===== src/rtl/uart_rx_frame_ctrl_if.sv =====
// Signal bundle between the UART receive frame controller and its surroundings
// (serial line, frame configuration, bit-timing counter and received-data outputs).
interface uart_rx_frame_ctrl_if #(
  parameter int unsigned DATA_WIDTH = 8,
  parameter int unsigned PRESC_W    = 6
);
  logic                  RX_IN;
  logic                  PAR_EN;
  logic                  PAR_TYP;
  logic [PRESC_W-1:0]    Prescale;
  logic [PRESC_W-1:0]    edge_cnt;
  logic [4:0]            bit_cnt;
  logic                  cnt_enable;
  logic [DATA_WIDTH-1:0] P_DATA;
  logic                  data_valid;
  logic                  par_err;
  logic                  stp_err;
  logic                  busy;

  // Frame controller side
  modport slave (
    input  RX_IN, PAR_EN, PAR_TYP, Prescale, edge_cnt, bit_cnt,
    output cnt_enable, P_DATA, data_valid, par_err, stp_err, busy
  );

  // Line / counter / consumer side
  modport master (
    output RX_IN, PAR_EN, PAR_TYP, Prescale, edge_cnt, bit_cnt,
    input  cnt_enable, P_DATA, data_valid, par_err, stp_err, busy
  );
endinterface


===== src/rtl/uart_rx_frame_ctrl.sv =====
// UART receive frame controller: start detection, 3-sample majority voting at
// mid-bit, LSB-first deserialisation, parity/stop checking and result strobes.
// Optional macro UART_RX_SYNC_EN adds a 2-flop synchroniser on RX_IN.
module uart_rx_frame_ctrl #(
  parameter int unsigned DATA_WIDTH = 8,
  parameter int unsigned PRESC_W    = 6
) (
  input logic                 CLK,
  input logic                 RST,
  uart_rx_frame_ctrl_if.slave bus
);

  localparam int unsigned BIT_CNT_W = 5;
  localparam logic [BIT_CNT_W-1:0] LAST_DATA_BIT = BIT_CNT_W'(DATA_WIDTH);

  typedef enum logic [2:0] {
    S_IDLE, S_START, S_DATA, S_PARITY, S_STOP, S_DONE
  } state_e;

  state_e                state_q, state_d;
  logic [PRESC_W-1:0]    presc_q, presc_d;
  logic                  par_en_q, par_en_d;
  logic                  par_typ_q, par_typ_d;
  logic [DATA_WIDTH-1:0] shift_q, shift_d;
  logic [2:0]            samp_q, samp_d;
  logic                  par_bad_q, par_bad_d;
  logic                  stp_bad_q, stp_bad_d;
  logic [DATA_WIDTH-1:0] p_data_q, p_data_d;
  logic                  dv_q, dv_d;
  logic                  pe_q, pe_d;
  logic                  se_q, se_d;
  logic                  cnt_en_q, cnt_en_d;
  logic                  busy_q, busy_d;

  logic                  rx;
  logic [PRESC_W-1:0]    half;
  logic                  at_s0, at_s1, at_s2, at_dec, at_last;
  logic                  decision;

`ifdef UART_RX_SYNC_EN
  logic [1:0] sync_q;

  // Two-flop synchroniser, idles high so reset does not look like a start bit
  always_ff @(posedge CLK or negedge RST) begin
    if (!RST) sync_q <= 2'b11;
    else      sync_q <= {sync_q[0], bus.RX_IN};
  end

  assign rx = sync_q[1];
`else
  assign rx = bus.RX_IN;
`endif

  // Sample/decision points relative to the latched prescale
  assign half     = presc_q >> 1;
  assign at_s0    = (bus.edge_cnt == PRESC_W'(half - PRESC_W'(1)));
  assign at_s1    = (bus.edge_cnt == half);
  assign at_s2    = (bus.edge_cnt == PRESC_W'(half + PRESC_W'(1)));
  assign at_dec   = (bus.edge_cnt == PRESC_W'(half + PRESC_W'(2)));
  assign at_last  = (bus.edge_cnt == PRESC_W'(presc_q - PRESC_W'(1)));
  assign decision = (samp_q[0] & samp_q[1]) | (samp_q[0] & samp_q[2]) | (samp_q[1] & samp_q[2]);

  // State and datapath registers
  always_ff @(posedge CLK or negedge RST) begin
    if (!RST) begin
      state_q   <= S_IDLE;
      presc_q   <= '0;
      par_en_q  <= 1'b0;
      par_typ_q <= 1'b0;
      shift_q   <= '0;
      samp_q    <= '0;
      par_bad_q <= 1'b0;
      stp_bad_q <= 1'b0;
      p_data_q  <= '0;
      dv_q      <= 1'b0;
      pe_q      <= 1'b0;
      se_q      <= 1'b0;
      cnt_en_q  <= 1'b0;
      busy_q    <= 1'b0;
    end else begin
      state_q   <= state_d;
      presc_q   <= presc_d;
      par_en_q  <= par_en_d;
      par_typ_q <= par_typ_d;
      shift_q   <= shift_d;
      samp_q    <= samp_d;
      par_bad_q <= par_bad_d;
      stp_bad_q <= stp_bad_d;
      p_data_q  <= p_data_d;
      dv_q      <= dv_d;
      pe_q      <= pe_d;
      se_q      <= se_d;
      cnt_en_q  <= cnt_en_d;
      busy_q    <= busy_d;
    end
  end

  // Next-state, sampling and output decode; outputs registered from next-state values
  always_comb begin
    state_d   = state_q;
    presc_d   = presc_q;
    par_en_d  = par_en_q;
    par_typ_d = par_typ_q;
    shift_d   = shift_q;
    samp_d    = samp_q;
    par_bad_d = par_bad_q;
    stp_bad_d = stp_bad_q;
    p_data_d  = p_data_q;
    dv_d      = 1'b0;
    pe_d      = 1'b0;
    se_d      = 1'b0;

    if (state_q != S_IDLE) begin
      if (at_s0) samp_d[0] = rx;
      if (at_s1) samp_d[1] = rx;
      if (at_s2) samp_d[2] = rx;
    end

    case (state_q)
      S_IDLE: begin
        if (!rx) begin
          state_d   = S_START;
          presc_d   = bus.Prescale;
          par_en_d  = bus.PAR_EN;
          par_typ_d = bus.PAR_TYP;
        end
      end
      S_START: begin
        if (at_dec && decision) state_d = S_IDLE;
        else if (at_last)       state_d = S_DATA;
      end
      S_DATA: begin
        if (at_dec) shift_d = {decision, shift_q[DATA_WIDTH-1:1]};
        if (at_last && (bus.bit_cnt == LAST_DATA_BIT))
          state_d = par_en_q ? S_PARITY : S_STOP;
      end
      S_PARITY: begin
        if (at_dec)  par_bad_d = (decision != ((^shift_q) ^ par_typ_q));
        if (at_last) state_d   = S_STOP;
      end
      S_STOP: begin
        if (at_dec) begin
          stp_bad_d = !decision;
          state_d   = S_DONE;
        end
      end
      S_DONE: begin
        state_d   = S_IDLE;
        par_bad_d = 1'b0;
        stp_bad_d = 1'b0;
      end
      default: state_d = S_IDLE;
    endcase

    // Result strobes appear in the DONE cycle
    if (state_d == S_DONE) begin
      pe_d = par_bad_d;
      se_d = stp_bad_d;
      dv_d = !(par_bad_d || stp_bad_d);
      if (dv_d) p_data_d = shift_d;
    end

    cnt_en_d = (state_d == S_START) || (state_d == S_DATA) ||
               (state_d == S_PARITY) || (state_d == S_STOP);
    busy_d   = (state_d != S_IDLE);
  end

  assign bus.cnt_enable = cnt_en_q;
  assign bus.P_DATA     = p_data_q;
  assign bus.data_valid = dv_q;
  assign bus.par_err    = pe_q;
  assign bus.stp_err    = se_q;
  assign bus.busy       = busy_q;

endmodule

===== src/flat_wrapper.sv =====
// flat-port wrapper written by rule: the top's interface ports become plain ports
module uart_rx_frame_ctrl_flat 
#(
  parameter int unsigned DATA_WIDTH = 8,
  parameter int unsigned PRESC_W    = 6
)
  (CLK, RST, bus_RX_IN, bus_PAR_EN, bus_PAR_TYP, bus_Prescale, bus_edge_cnt, bus_bit_cnt, bus_cnt_enable, bus_P_DATA, bus_data_valid, bus_par_err, bus_stp_err, bus_busy);
  uart_rx_frame_ctrl_if #(.DATA_WIDTH(DATA_WIDTH), .PRESC_W(PRESC_W)) bus_i ();
  input logic CLK;
  input logic RST;
  input wire logic [$bits(bus_i.RX_IN)-1:0] bus_RX_IN;
  input wire logic [$bits(bus_i.PAR_EN)-1:0] bus_PAR_EN;
  input wire logic [$bits(bus_i.PAR_TYP)-1:0] bus_PAR_TYP;
  input wire logic [$bits(bus_i.Prescale)-1:0] bus_Prescale;
  input wire logic [$bits(bus_i.edge_cnt)-1:0] bus_edge_cnt;
  input wire logic [$bits(bus_i.bit_cnt)-1:0] bus_bit_cnt;
  output wire logic [$bits(bus_i.cnt_enable)-1:0] bus_cnt_enable;
  output wire logic [$bits(bus_i.P_DATA)-1:0] bus_P_DATA;
  output wire logic [$bits(bus_i.data_valid)-1:0] bus_data_valid;
  output wire logic [$bits(bus_i.par_err)-1:0] bus_par_err;
  output wire logic [$bits(bus_i.stp_err)-1:0] bus_stp_err;
  output wire logic [$bits(bus_i.busy)-1:0] bus_busy;
  assign bus_i.RX_IN = bus_RX_IN;
  assign bus_i.PAR_EN = bus_PAR_EN;
  assign bus_i.PAR_TYP = bus_PAR_TYP;
  assign bus_i.Prescale = bus_Prescale;
  assign bus_i.edge_cnt = bus_edge_cnt;
  assign bus_i.bit_cnt = bus_bit_cnt;
  assign bus_cnt_enable = bus_i.cnt_enable;
  assign bus_P_DATA = bus_i.P_DATA;
  assign bus_data_valid = bus_i.data_valid;
  assign bus_par_err = bus_i.par_err;
  assign bus_stp_err = bus_i.stp_err;
  assign bus_busy = bus_i.busy;
  uart_rx_frame_ctrl #(.DATA_WIDTH(DATA_WIDTH), .PRESC_W(PRESC_W)) u_core (.CLK(CLK), .RST(RST), .bus(bus_i));
endmodule

===== config.mk =====
export PLATFORM = ihp-sg13g2
export DESIGN_NAME = uart_rx_frame_ctrl_flat
export DESIGN_NICKNAME = d
export VERILOG_FILES = /design/src/rtl/uart_rx_frame_ctrl_if.sv /design/src/rtl/uart_rx_frame_ctrl.sv /design/src/flat_wrapper.sv
export SDC_FILE = /design/constraint.sdc
export NUM_CORES = 1
export LEC_CHECK = 0
export BUFFER_PORTS_ARGS = -buffer_cell sg13g2_buf_2
export CAP_MARGIN = 15
export CORE_UTILIZATION = 57
export DETAILED_ROUTE_END_ITERATION = 10
export HOLD_SLACK_MARGIN = 0.02
export PLACE_DENSITY_LB_ADDON = 0.3
export SLEW_MARGIN = 20
export SYNTH_ARGS = -nofsm -noshare
export SYNTH_HDL_FRONTEND = slang
export SYNTH_SLANG_ARGS = --single-unit

===== constraint.sdc =====
create_clock -name CLK -period 1.9 [get_ports CLK]
set_input_delay 0.095 -clock CLK [delete_from_list [all_inputs] [get_ports CLK]]
set_output_delay 0.095 -clock CLK [all_outputs]
set_load 0.01 [all_outputs]

Yosys cells after proc, flatten, opt, wreduce, memory -nomap -nowiden
Index checks and enable logic that the tools add are counted.
Storage, ports and cells
  register bits after elaboration: 37
  input port bits: 22
  output and inout bits: 13
  word-level logic and storage cells: 79
Operators by class
  add/subtract/negate cells: 4
  eq/ne operators: 17
  multiplexer cells: 17
  bitwise gates (word level): 8
  reductions and logical operators: 17
Operator list (count)
  $eq 6x6->1: 4
  $mux 3: 7
  $mux 8: 2
  $pmux 3 s5: 1
  $eq 3x2->1 const B: 4
  $eq 3x3->1 const B: 4
  $reduce_and 2->1: 5
  $reduce_xor 8->1: 1
  $add 5x1->6 const B: 1
  $add 5x2->6 const B: 1
  $eq 3x1->1 const B: 2
  $eq 6x5->1: 1
  $reduce_bool 3->1: 2
  $sub 5x1->6 const B: 1
  $sub 6x1->6 const B: 1
  $eq 5x4->1 const B: 1
  $mux 1: 5
  $logic_or 1x1->1: 4
  $pmux 1 s2: 2
  $and 1x1->1: 3
  $logic_not 3->1: 1
  $logic_and 1x1->1: 2
  $logic_not 1->1: 2
  $not 1->1: 2
  3 further kinds: 4

Longest topological paths before layout
Gate-level depths: netlist of run 1.
  word-level depth: 10
  mapped depth: 10
  gate-level depth less buffers: 7

Least setup slack after synthesis of run 1
OpenSTA, ideal clock, no wires.
  path type: register to register
  start: reg u_core.presc_q[3]
  end: reg u_core.shift_q[5]
  setup time: 0.118 ns
  data arrival time: 1.397 ns
  required time: 1.782 ns
  setup slack: 0.385 ns
  stages on the path, launching flop included: 10
  path buffers: 3
  period minus slack after synthesis: 1.515 ns
  cells stage by stage: dfrbpq_1 buf_8 nand3_1 nand2b_1 a221oi_1 nand4_1 nand3b_1 buf_4 buf_16 mux2_1
Between the ends
  cells in the longest elaborated chain, start to end: 4
RTL lines
  start, declared: RTL line uart_rx_frame_ctrl.sv:21  | logic [PRESC_W-1:0] presc_q, presc_d;
  start signal, assigned: RTL line uart_rx_frame_ctrl.sv:82  | presc_q <= presc_d;
  $add 5x2->6: RTL line uart_rx_frame_ctrl.sv:59  | assign at_dec = (bus.edge_cnt == PRESC_W'(half + PRESC_W'(2)));
  $eq 6x6->1: RTL line uart_rx_frame_ctrl.sv:59
  $mux 8: RTL line uart_rx_frame_ctrl.sv:133  | if (at_dec) shift_d = {decision, shift_q[DATA_WIDTH-1:1]};
  $mux 8: RTL line uart_rx_frame_ctrl.sv:119  | case (state_q)
  via u_core.shift_d[5]: RTL line uart_rx_frame_ctrl.sv:24  | logic [DATA_WIDTH-1:0] shift_q, shift_d;
  end signal, assigned: RTL line uart_rx_frame_ctrl.sv:85  | shift_q <= shift_d;
  end, declared: RTL line uart_rx_frame_ctrl.sv:24
The timed path passes the listed nets, and every way through them passes these cells.
A chain may end at the register's enable or synchronous reset.

Worst setup path in the final report of run 1
  start: reg u_core.presc_q[4]
  end: reg u_core.shift_q[1]
The elaborated chain is that of the path after synthesis.

==> results.json, run 1 <==
{
  "run_status": "finished, final reports clean",
  "crit_path_top_delay_cell": "nand3b_1",
  "detailroute.wirelength.metal4_um": 64,
  "timing.hold.worst.class": "input port to register",
  "ctsResizeCount": 0,
  "max_slew_margin": 0.885,
  "worst_tran_pin_value_ns": 0.288,
  "fp-row-count": 21,
  "timing.critical_path.arrival_ns": 1.78,
  "total_number_of_clock_tree_sinks": 36,
  "fanout_violations": 0,
  "synth_cell_types": 30,
  "regArea_um2": 1760,
  "setup_viol": 0,
  "grt_remaining_overflow": 0,
  "ff2ff_setup_slack_ns": 0.22,
  "hold_buffers": 0,
  "numPortBuffers": 34,
  "instances_no_fill": 274,
  "fin_tns_setup_ns": 0,
  "slowest_delay_ns": 0.29,
  "filler_cell_count": 331,
  "routed_wire_length_um": 6130,
  "dp_cells": 260,
  "timing_hold_violations_final": 0,
  "synthesis.nets": 240,
  "worst_hold_slack_ns": 0.0385,
  "synth.ff_latch_count": 36,
  "detailedRoute.firstIterationViolations": 78,
  "start_util": 0.589,
  "num_antenna_cells": 0,
  "detail_route.wl_per_cell_um": 22.4,
  "route.metal3.wl_um": 2590,
  "clock-root-buffer": "buf_4",
  "rsz_0062_raised_after_global_routing": "false",
  "syn_avg_cell_area_um2": 17.3,
  "num_tap_cells": 0,
  "clock_path_buffers": 2,
  "syn_to_final_growth_pct": 12.5,
  "critPathTopFamily": "simple AND/OR/NAND/NOR gates",
  "vias_in_the_first_global_route": 1703,
  "required_arrival_time_at_the_worst_endpoint_ns": 2.00,
  "critPathCaptureType": "register",
  "grt_max_degree": 9,
  "cts_max_level": 3,
  "worst_clock_skew_ns": 0.00516,
  "final_antenna_net_count": 0,
  "multi_input_area_um2": 1770,
  "floorplan.die.height_um": 116,
  "post_route_cells_drive_above_1_share": 0.201,
  "crit_buf_inv": 1,
  "clock_period_minus_final_worst_setup_slack_ns": 1.68,
  "utilization": 0.663,
  "yosysSeqAreaShare": 0.468,
  "grt_pass1_wl_um": 10200,
  "via_count": 1654,
  "synth_cells": 218,
  "die_w_um": 116,
  "gp_routability_congestion": 0.464,
  "drv_slew": 0,
  "mostFrequentLayoutCells": "dfrbpq_1 (36), buf_2 (35), inv_1 (21)",
  "vdd_drop_max_uv": 11600,
  "die_area_um2": 13500,
  "post-cts-setup-buffer-count": 0,
  "startpoint_type": "register",
  "core-area_um2": 6400,
  "layout.cells.most_common": "dfrbpq_1",
  "power.static_leakage_nw": 156,
  "worstPathCellList": "nand3_1, nand2b_1, a221oi_1, nand4_1, nand3b_1, buf_2, mux2_2",
  "timing.setup.critical_path_class": "register to register",
  "maxCapViolCount": 0,
  "post_synth_instance_area_um2": 3770,
  "wl_metal2_um": 3480,
  "layout_nets": 294,
  "tritoncts.num_buffers": 9,
  "track_usage": 0.0663,
  "cts_tree": "built",
  "drtPass1Iterations": 4,
  "io_pins": 35,
  "final_min_period_over_clock_period": 0.883,
  "worst_skew_pair.late_latency_ns": 0.22,
  "synth.yosys.warnings": 1,
  "power_per_cell_area_nw_per_um2": 559,
  "dpl_wire_length_um": 4750,
  "drt_drc_violations_left": 0,
  "viasPerCell": 6.04,
  "grt_antenna_before_repair": 0,
  "cts.reportedPaths.clkPinSlew_ns": 0.04,
  "fmax_mhz": 596,
  "critical_path_peak_fanout": 7
}
-- area by class of cell --
| type | count | share of cell area |
|---|---|---|
| multi-input cells | 156 | 0.417 |
| repair buffers | 50 | 0.106 |
| clock buffers | 9 | 0.0308 |
| flip-flops and latches | 36 | 0.416 |
| inverters | 19 | 0.0252 |
| clock inverters | 4 | 0.00513 |
-- stage by stage --
stage	power, mW	worst slack, ns	cell area (µm²)
finish	2.37	0.222	4240
floorplan	1.89	0.385	3770
global route	2.52	0.0824	4240
global placement	2.01	0.297	4080
detailed placement	2.02	0.237	4080
CTS	2.38	0.230	4230
-- cells in the mapped netlist --
library cell	number	area (µm²)
buf_4	1	14.5
nand3b_1	4	50.8
and2_1	5	45.4
nand2b_1	7	63.5
inv_1	17	92.5
and4_1	1	14.5
xor2_1	7	102
nand3_1	12	109
xnor2_1	13	189
or3_1	2	25.4
nor3_1	8	72.6
nand2_1	9	65.3
mux2_1	13	236
or4_2	1	16.3
or2_1	3	27.2
buf_16	1	45.4
inv_2	2	14.5
a221oi_1	3	43.5
buf_8	2	47.2
nor2_1	8	58.1
nor2b_1	8	72.6
a21oi_1	9	81.6
nor4_1	8	87.1
o21ai_1	18	163
buf_2	1	9.07
buf_1	2	14.5
nand4_1	6	65.3
dfrbpq_1	36	1760
mux2_2	6	120
a21o_1	5	63.5
-- metal layers --
layer   global-route usage  part of all wire  vias to the layer above
Metal5                   0                 0                        -
Metal4                   0             0.010                        0
Metal3              0.0988              0.42                       12
Metal2               0.176              0.57                      742
Metal1                   -                 -                      900
-- report_power, final --
part           switching [mW]  internal (mW)
clock                   0.171          0.179
combinational           0.349          0.348
sequential              0.105           1.22
-- registers in the layout, summed over array words and instances (netlist names) --
name	count
u_core.bus.P_DATA	8
u_core.shift_q	8
u_core.presc_q	6
u_core.samp_q	3
u_core.state_q	3
u_core.bus.busy	1
u_core.bus.cnt_enable	1
u_core.bus.data_valid	1
u_core.bus.par_err	1
u_core.bus.stp_err	1
u_core.par_bad_q	1
u_core.par_en_q	1
u_core.par_typ_q	1
-- worst min-delay path, stage by stage --
cell and delay (ns):
buf_2 0.06, nand2_1 0.03, o21ai_1 0.04
-- worst paths after layout --
check | start | to | depth (start not counted)
min | bus_PAR_EN | u_core.par_en_q | 3
max in group asynchronous | RST | u_core.samp_q[0] | 3
min reg2reg | u_core.bus.P_DATA[6] | u_core.bus.P_DATA[6] | 2
min in group asynchronous | RST | u_core.state_q[0] | 1
max reg2reg | u_core.presc_q[4] | u_core.shift_q[1] | 7
max | u_core.presc_q[4] | u_core.shift_q[1] | 7
-- kinds of logic (layout without fill, tap and decap cells) --
family	after synthesis	in the layout	synth area share
and+or+nand+nor	82	82	0.205
DFF	36	36	0.468
buffers and inverters	26	82	0.0630
AOI/OAI and AO/OA	35	35	0.0933
xor gates and xnor gates	20	20	0.0770
muxes	19	19	0.0943
Power figures use the tool's default switching activity.
==> run 2: changes to the inputs <==
==> constraint.sdc (replaced) <==
create_clock -name CLK -period 1.9 [get_ports CLK]
set_input_delay 0 -clock CLK [delete_from_list [all_inputs] [get_ports CLK]]
set_output_delay 0 -clock CLK [all_outputs]
set_load 0.005 [all_outputs]
==> run 2 against run 1 <==
Non-clock buffer count is 9 higher. Flip-flop and latch count stayed put. Total power grew 0.35%. Largest cell class unchanged. Cell area up 3.5%. Critical endpoint unchanged. Critical path type unchanged.
==> results.json, run 2 (synthesis gave the netlist of run 1 again) <==
{
  "slowest_delay_ns": 0.29,
  "cts_tree": "built",
  "post_route_cells_drive_above_1_share": 0.194,
  "power.share.combinational": 0.296,
  "regArea_um2": 1760,
  "filler_cell_count": 322,
  "die_area_um2": 13500,
  "worst_case_hold_path_end_point": "u_core.samp_q[0]",
  "layout.cells.most_common": "dfrbpq_1",
  "tritoncts.num_buffers": 9,
  "gp_routability_congestion": 0.464,
  "min_delay_startpoint": "bus_edge_cnt[1]",
  "ff2ff_setup_slack_ns": 0.22,
  "power_per_cell_area_nw_per_um2": 542,
  "drtPass1Iterations": 4,
  "rr_startpoint": "u_core.presc_q[4]",
  "share_seq_of_total_power": 0.557,
  "fp-row-count": 21,
  "max_slew_margin": 0.881,
  "netSwitchingFraction": 0.262,
  "startpoint_type": "register",
  "hold-path-cell-count": 4,
  "layout_nets": 303,
  "placement.cell_area_um2": 4080,
  "final_area_um2": 4390,
  "grt_pass1_wl_um": 10400,
  "num_tap_cells": 0,
  "worst_skew_pair.late_latency_ns": 0.22,
  "maxCapViolCount": 0,
  "post-cts-setup-buffer-count": 0,
  "instances_no_fill": 283,
  "routed_wire_length_um": 6200,
  "rr_worst_depth": 7,
  "final_min_period_over_clock_period": 0.884,
  "detailedRoute.firstIterationViolations": 93,
  "ctsResizeCount": 0,
  "critPathCaptureType": "register",
  "clock-root-buffer": "buf_4",
  "finalWorstSetupSlack_ns": 0.220,
  "start_util": 0.589,
  "viasPerCell": 5.96,
  "fanout_violations": 0,
  "track_usage": 0.0677,
  "vias_in_the_first_global_route": 1746,
  "timing_hold_violations_final": 0,
  "cts_max_level": 3,
  "dpl_wire_length_um": 4750,
  "worst_clock_skew_ns": 0.00448,
  "wl_metal2_um": 3530,
  "fmax_mhz": 595,
  "drt_drc_violations_left": 0,
  "detailroute.wirelength.metal4_um": 67,
  "worst_tran_pin_value_ns": 0.298,
  "fin_tns_setup_ns": 0,
  "grt_max_degree": 9,
  "timing.setup.critical_path_class": "register to register",
  "multi_input_area_um2": 1770,
  "detail_route.wl_per_cell_um": 21.9,
  "final_antenna_net_count": 0,
  "syn_to_final_growth_pct": 16.4,
  "power.share.clock": 0.147,
  "grt_antenna_before_repair": 0,
  "power.static_leakage_nw": 150,
  "via_count": 1686,
  "power_mw": 2.38,
  "timing.hold.worst.class": "input port to register",
  "cts.reportedPaths.clkPinSlew_ns": 0.04,
  "drv_slew": 0,
  "dp_worst_setup_slack_ns": 0.237,
  "clock_path_buffers": 2,
  "grt_remaining_overflow": 0,
  "num_antenna_cells": 0,
  "hold_buffers": 10,
  "required_arrival_time_at_the_worst_endpoint_ns": 2.00,
  "timing.critical_path.arrival_ns": 1.78,
  "power_report.internal_total_mw": 1.76,
  "rsz_0062_raised_after_global_routing": "false",
  "setup_viol": 0,
  "route.metal3.wl_um": 2600,
  "total_number_of_clock_tree_sinks": 36,
  "dp_cells": 260,
  "crit_path_top_delay_cell": "nand3b_1",
  "critical_path_peak_fanout": 7,
  "numPortBuffers": 34,
  "floorplan.die.height_um": 116,
  "mostFrequentLayoutCells": "dfrbpq_1 (36), buf_2 (35), inv_1 (21)",
  "io_pins": 35,
  "vdd_drop_max_uv": 8270,
  "run_status": "finished, final reports clean",
  "r2r-end": "u_core.shift_q[1]",
  "net-switching-power_mw": 0.624,
  "core-area_um2": 6400,
  "worstPathCellList": "nand3_1, nand2b_1, a221oi_1, nand4_1, nand3b_1, buf_2, mux2_2",
  "clock_period_minus_final_worst_setup_slack_ns": 1.68,
  "die_w_um": 116
}
==> run 2: changes by cell type in the layout (fill, tap and decap cells not counted) <==
| cell | change |
|---|---|
| dlygate4sd3_1 | +9 |
==> run 2: cell type report <==
cell class / instances / share of cell area
Clock buffer: 9 / 0.0298
Timing Repair Buffer: 59 / 0.136
Clock inverter: 4 / 0.00496
Multi-Input combinational cell: 156 / 0.403
Sequential cell: 36 / 0.402
Inverter: 19 / 0.0244
==> run 2: power by group through the flow <==
| stage | Sequential (mW) | Combinational [mW] | Clock (mW) |
|---|---|---|---|
| final | 1.33 | 0.706 | 0.350 |
| after detailed placement | 1.34 | 0.684 | 0 |
| after global routing | 1.34 | 0.791 | 0.391 |
| after CTS | 1.32 | 0.702 | 0.360 |
| after floorplan | 1.30 | 0.586 | 0 |
| after global placement | 1.33 | 0.677 | 0 |
==> run 2: metrics by stage <==
stage | hold slack, ns | utilization
2_1_floorplan | 0.0956 | -
3_3_place_gp | 0.160 | 0.637
3_5_place_dp | 0.164 | 0.637
4_1_cts | 0.127 | 0.686
5_1_grt | 0.141 | 0.686
6_report | 0.136 | 0.686
==> run 2: how the worst max path moves through the flow <==
stage | depth (start not counted) | slack (ns) | end | start
finish | 7 | 0.22 | u_core.shift_q[1] | u_core.presc_q[4]
global route | 7 | 0.08 | u_core.shift_q[1] | u_core.presc_q[4]
CTS | 7 | 0.23 | u_core.shift_q[1] | u_core.presc_q[4]
detailed placement | 7 | 0.24 | u_core.shift_q[1] | u_core.presc_q[4]
global placement | 8 | 0.30 | u_core.shift_q[0] | u_core.presc_q[3]
floorplan | 9 | 0.38 | u_core.shift_q[5] | u_core.presc_q[3]
==> run 2: worst max-delay path: cells and delay by family (launching register included) <==
| family | cells | cell delay (ns) |
|---|---|---|
| and+or+nand+nor | 4 | 0.80 |
| buffers and inverters | 1 | 0.17 |
| AOI/OAI and AO/OA | 1 | 0.19 |
| muxes | 1 | 0.15 |
| DFF | 1 | 0.26 |
==> run 2: layer usage <==
metal	GRT usage	vias up	part of all wire
Metal5	0	-	0.00097
Metal4	0	2	0.011
Metal3	0.0999	16	0.42
Metal2	0.182	749	0.57
Metal1	-	919	-
==> run 3: changes to the inputs <==
--- a/config.mk
+++ b/config.mk
@@ -7,6 +7,7 @@
 export LEC_CHECK = 0
 export BUFFER_PORTS_ARGS = -buffer_cell sg13g2_buf_2
 export CAP_MARGIN = 15
+export CORE_ASPECT_RATIO = 0.9
 export CORE_UTILIZATION = 57
 export DETAILED_ROUTE_END_ITERATION = 10
 export HOLD_SLACK_MARGIN = 0.02
==> run 3 against run 2 <==
Setup slack lost 0.026 ns. Die area is essentially flat. Clock power barely moved. Flip-flop and latch count did not move. Worst hold slack gained 0.010 ns. Routed wire length is 7.9% higher.
==> results.json, run 3 (synthesis gave the netlist of run 1 again) <==
{
  "num_antenna_cells": 0,
  "grt_pass1_wl_um": 11100,
  "post_route_cells_drive_above_1_share": 0.190,
  "drtPass1Iterations": 4,
  "fin_tns_setup_ns": 0,
  "detailedRoute.firstIterationViolations": 71,
  "floorplan.die.height_um": 112,
  "worstPathCellList": "buf_1, nor4_1, xnor2_1, a221oi_1, nor3_1, nand4_1, a21oi_1, a21o_1",
  "maxCapViolCount": 0,
  "tritoncts.num_buffers": 9,
  "final_min_period_over_clock_period": 0.898,
  "fmax_mhz": 586,
  "dpl_wire_length_um": 5100,
  "grt_antenna_before_repair": 0,
  "routed_wire_length_um": 6690,
  "numPortBuffers": 34,
  "clock_period_minus_final_worst_setup_slack_ns": 1.71,
  "clock-root-buffer": "buf_4",
  "timing.hold.worst.class": "input port to register",
  "core-area_um2": 6460,
  "cts.reportedPaths.clkPinSlew_ns": 0.04,
  "max_slew_margin": 0.874,
  "clock_path_buffers": 2,
  "track_usage": 0.0737,
  "io_pins": 35,
  "required_arrival_time_at_the_worst_endpoint_ns": 2.00,
  "timing.setup.critical_path_class": "register to register",
  "die_w_um": 121,
  "worst_hold_slack_ns": 0.146,
  "fp-row-count": 20,
  "power.static_leakage_nw": 150,
  "critPathTopFamily": "simple AND/OR/NAND/NOR gates",
  "worst_clock_skew_ns": 0.00521,
  "ctsResizeCount": 0,
  "timing_hold_violations_final": 0,
  "via_count": 1778,
  "mostFrequentLayoutCells": "buf_2 (37), dfrbpq_1 (36), inv_1 (21)",
  "cts_max_level": 3,
  "total_number_of_clock_tree_sinks": 36,
  "gp_routability_congestion": 0.489,
  "route.metal3.wl_um": 3080,
  "detailroute.wirelength.metal4_um": 104,
  "filler_cell_count": 323,
  "worst_skew_pair.late_latency_ns": 0.22,
  "num_tap_cells": 0,
  "start_util": 0.584,
  "run_status": "finished, final reports clean",
  "timing.critical_path.arrival_ns": 1.81,
  "fanout_violations": 0,
  "worst_tran_pin_value_ns": 0.315,
  "power_per_cell_area_nw_per_um2": 544,
  "setup_viol": 0,
  "startpoint_type": "register",
  "layout_nets": 310,
  "rsz_0062_raised_after_global_routing": "false",
  "vdd_drop_max_uv": 6040,
  "layout.cells.most_common": "buf_2",
  "grt_max_degree": 9,
  "crit_path_top_delay_cell": "nor4_1",
  "cts_tree": "built",
  "drt_drc_violations_left": 0,
  "vias_in_the_first_global_route": 1791,
  "slowest_delay_ns": 0.26,
  "grt_remaining_overflow": 0,
  "drv_slew": 0,
  "viasPerCell": 6.13,
  "detail_route.wl_per_cell_um": 23.1,
  "die_area_um2": 13500,
  "critical_path_peak_fanout": 5,
  "final_antenna_net_count": 0,
  "syn_to_final_growth_pct": 17.5,
  "crit_buf_inv": 1,
  "critPathCaptureType": "register",
  "wl_metal2_um": 3500
}
run 3: cell types whose count changed in the layout (fill, tap and decap cells not counted), sizes merged:
cell	change
buf	+7
run 3: routing by layer:
metal / GRT usage / vias to the layer above / share of wire
Metal2: 0.185 / 821 / 0.52
Metal3: 0.117 / 25 / 0.46
Metal1: - / 932 / -
Metal5: 0 / - / 0
Metal4: 0 / 0 / 0.016
run 3: final timing paths:
kind / from / end / slack, ns / cells after the start
min in group asynchronous: RST / u_core.bus.P_DATA[1] / 0.35 / 2
max in group asynchronous: RST / u_core.presc_q[4] / 1.02 / 4
hold reg to reg: u_core.bus.P_DATA[0] / u_core.bus.P_DATA[0] / 0.30 / 2
setup reg to reg: u_core.presc_q[3] / u_core.bus.cnt_enable / 0.19 / 8
setup / recovery: u_core.presc_q[3] / u_core.bus.cnt_enable / 0.19 / 8
hold / removal: bus_edge_cnt[1] / u_core.samp_q[0] / 0.15 / 4
run 3: metrics by stage:
| stage | util | instance area (µm²) | total power, mW | cells | setup WS, ns |
|---|---|---|---|---|---|
| 2_1_floorplan | - | 3770 | 1.88 | 218 | 0.385 |
| 3_3_place_gp | 0.633 | 4090 | 2.03 | 264 | 0.306 |
| 3_5_place_dp | 0.633 | 4090 | 2.04 | 264 | 0.181 |
| 4_1_cts | 0.682 | 4410 | 2.41 | 287 | 0.185 |
| 5_1_grt | 0.686 | 4430 | 2.55 | 290 | 0.0337 |
| 6_report | 0.686 | 4430 | 2.41 | 290 | 0.194 |
run 3: layout make-up:
| type | instances | area (µm²) | share of cell area |
|---|---|---|---|
| clock inverter | 4 | 21.8 | 0.00491 |
| clock buffer | 9 | 131 | 0.0295 |
| timing repair buffer | 66 | 637 | 0.144 |
| sequential | 36 | 1760 | 0.398 |
| inverter | 19 | 107 | 0.0242 |
| multi-input combinational | 156 | 1770 | 0.400 |
run 3: worst register-to-register path: cells and delay by family (launching register included):
family	cells	stage delay [ns]
simple gates	3	0.72
flops	1	0.21
buf+inv	1	0.13
compound gates	3	0.38
xor+xnor	1	0.15
run 3: repair_timing:
action,in CTS,in global routing
setup endpoints to repair,0,4
setup buffers,0,3
endpoints found under the hold margin,14,0
hold buffers,10,0
run 3: report_power, final:
part	switching [mW]	internal, mW	total [mW]
Sequential	0.0998	1.22	1.32
Combinational	0.375	0.364	0.738
Clock	0.172	0.180	0.352
Total	0.647	1.76	2.41
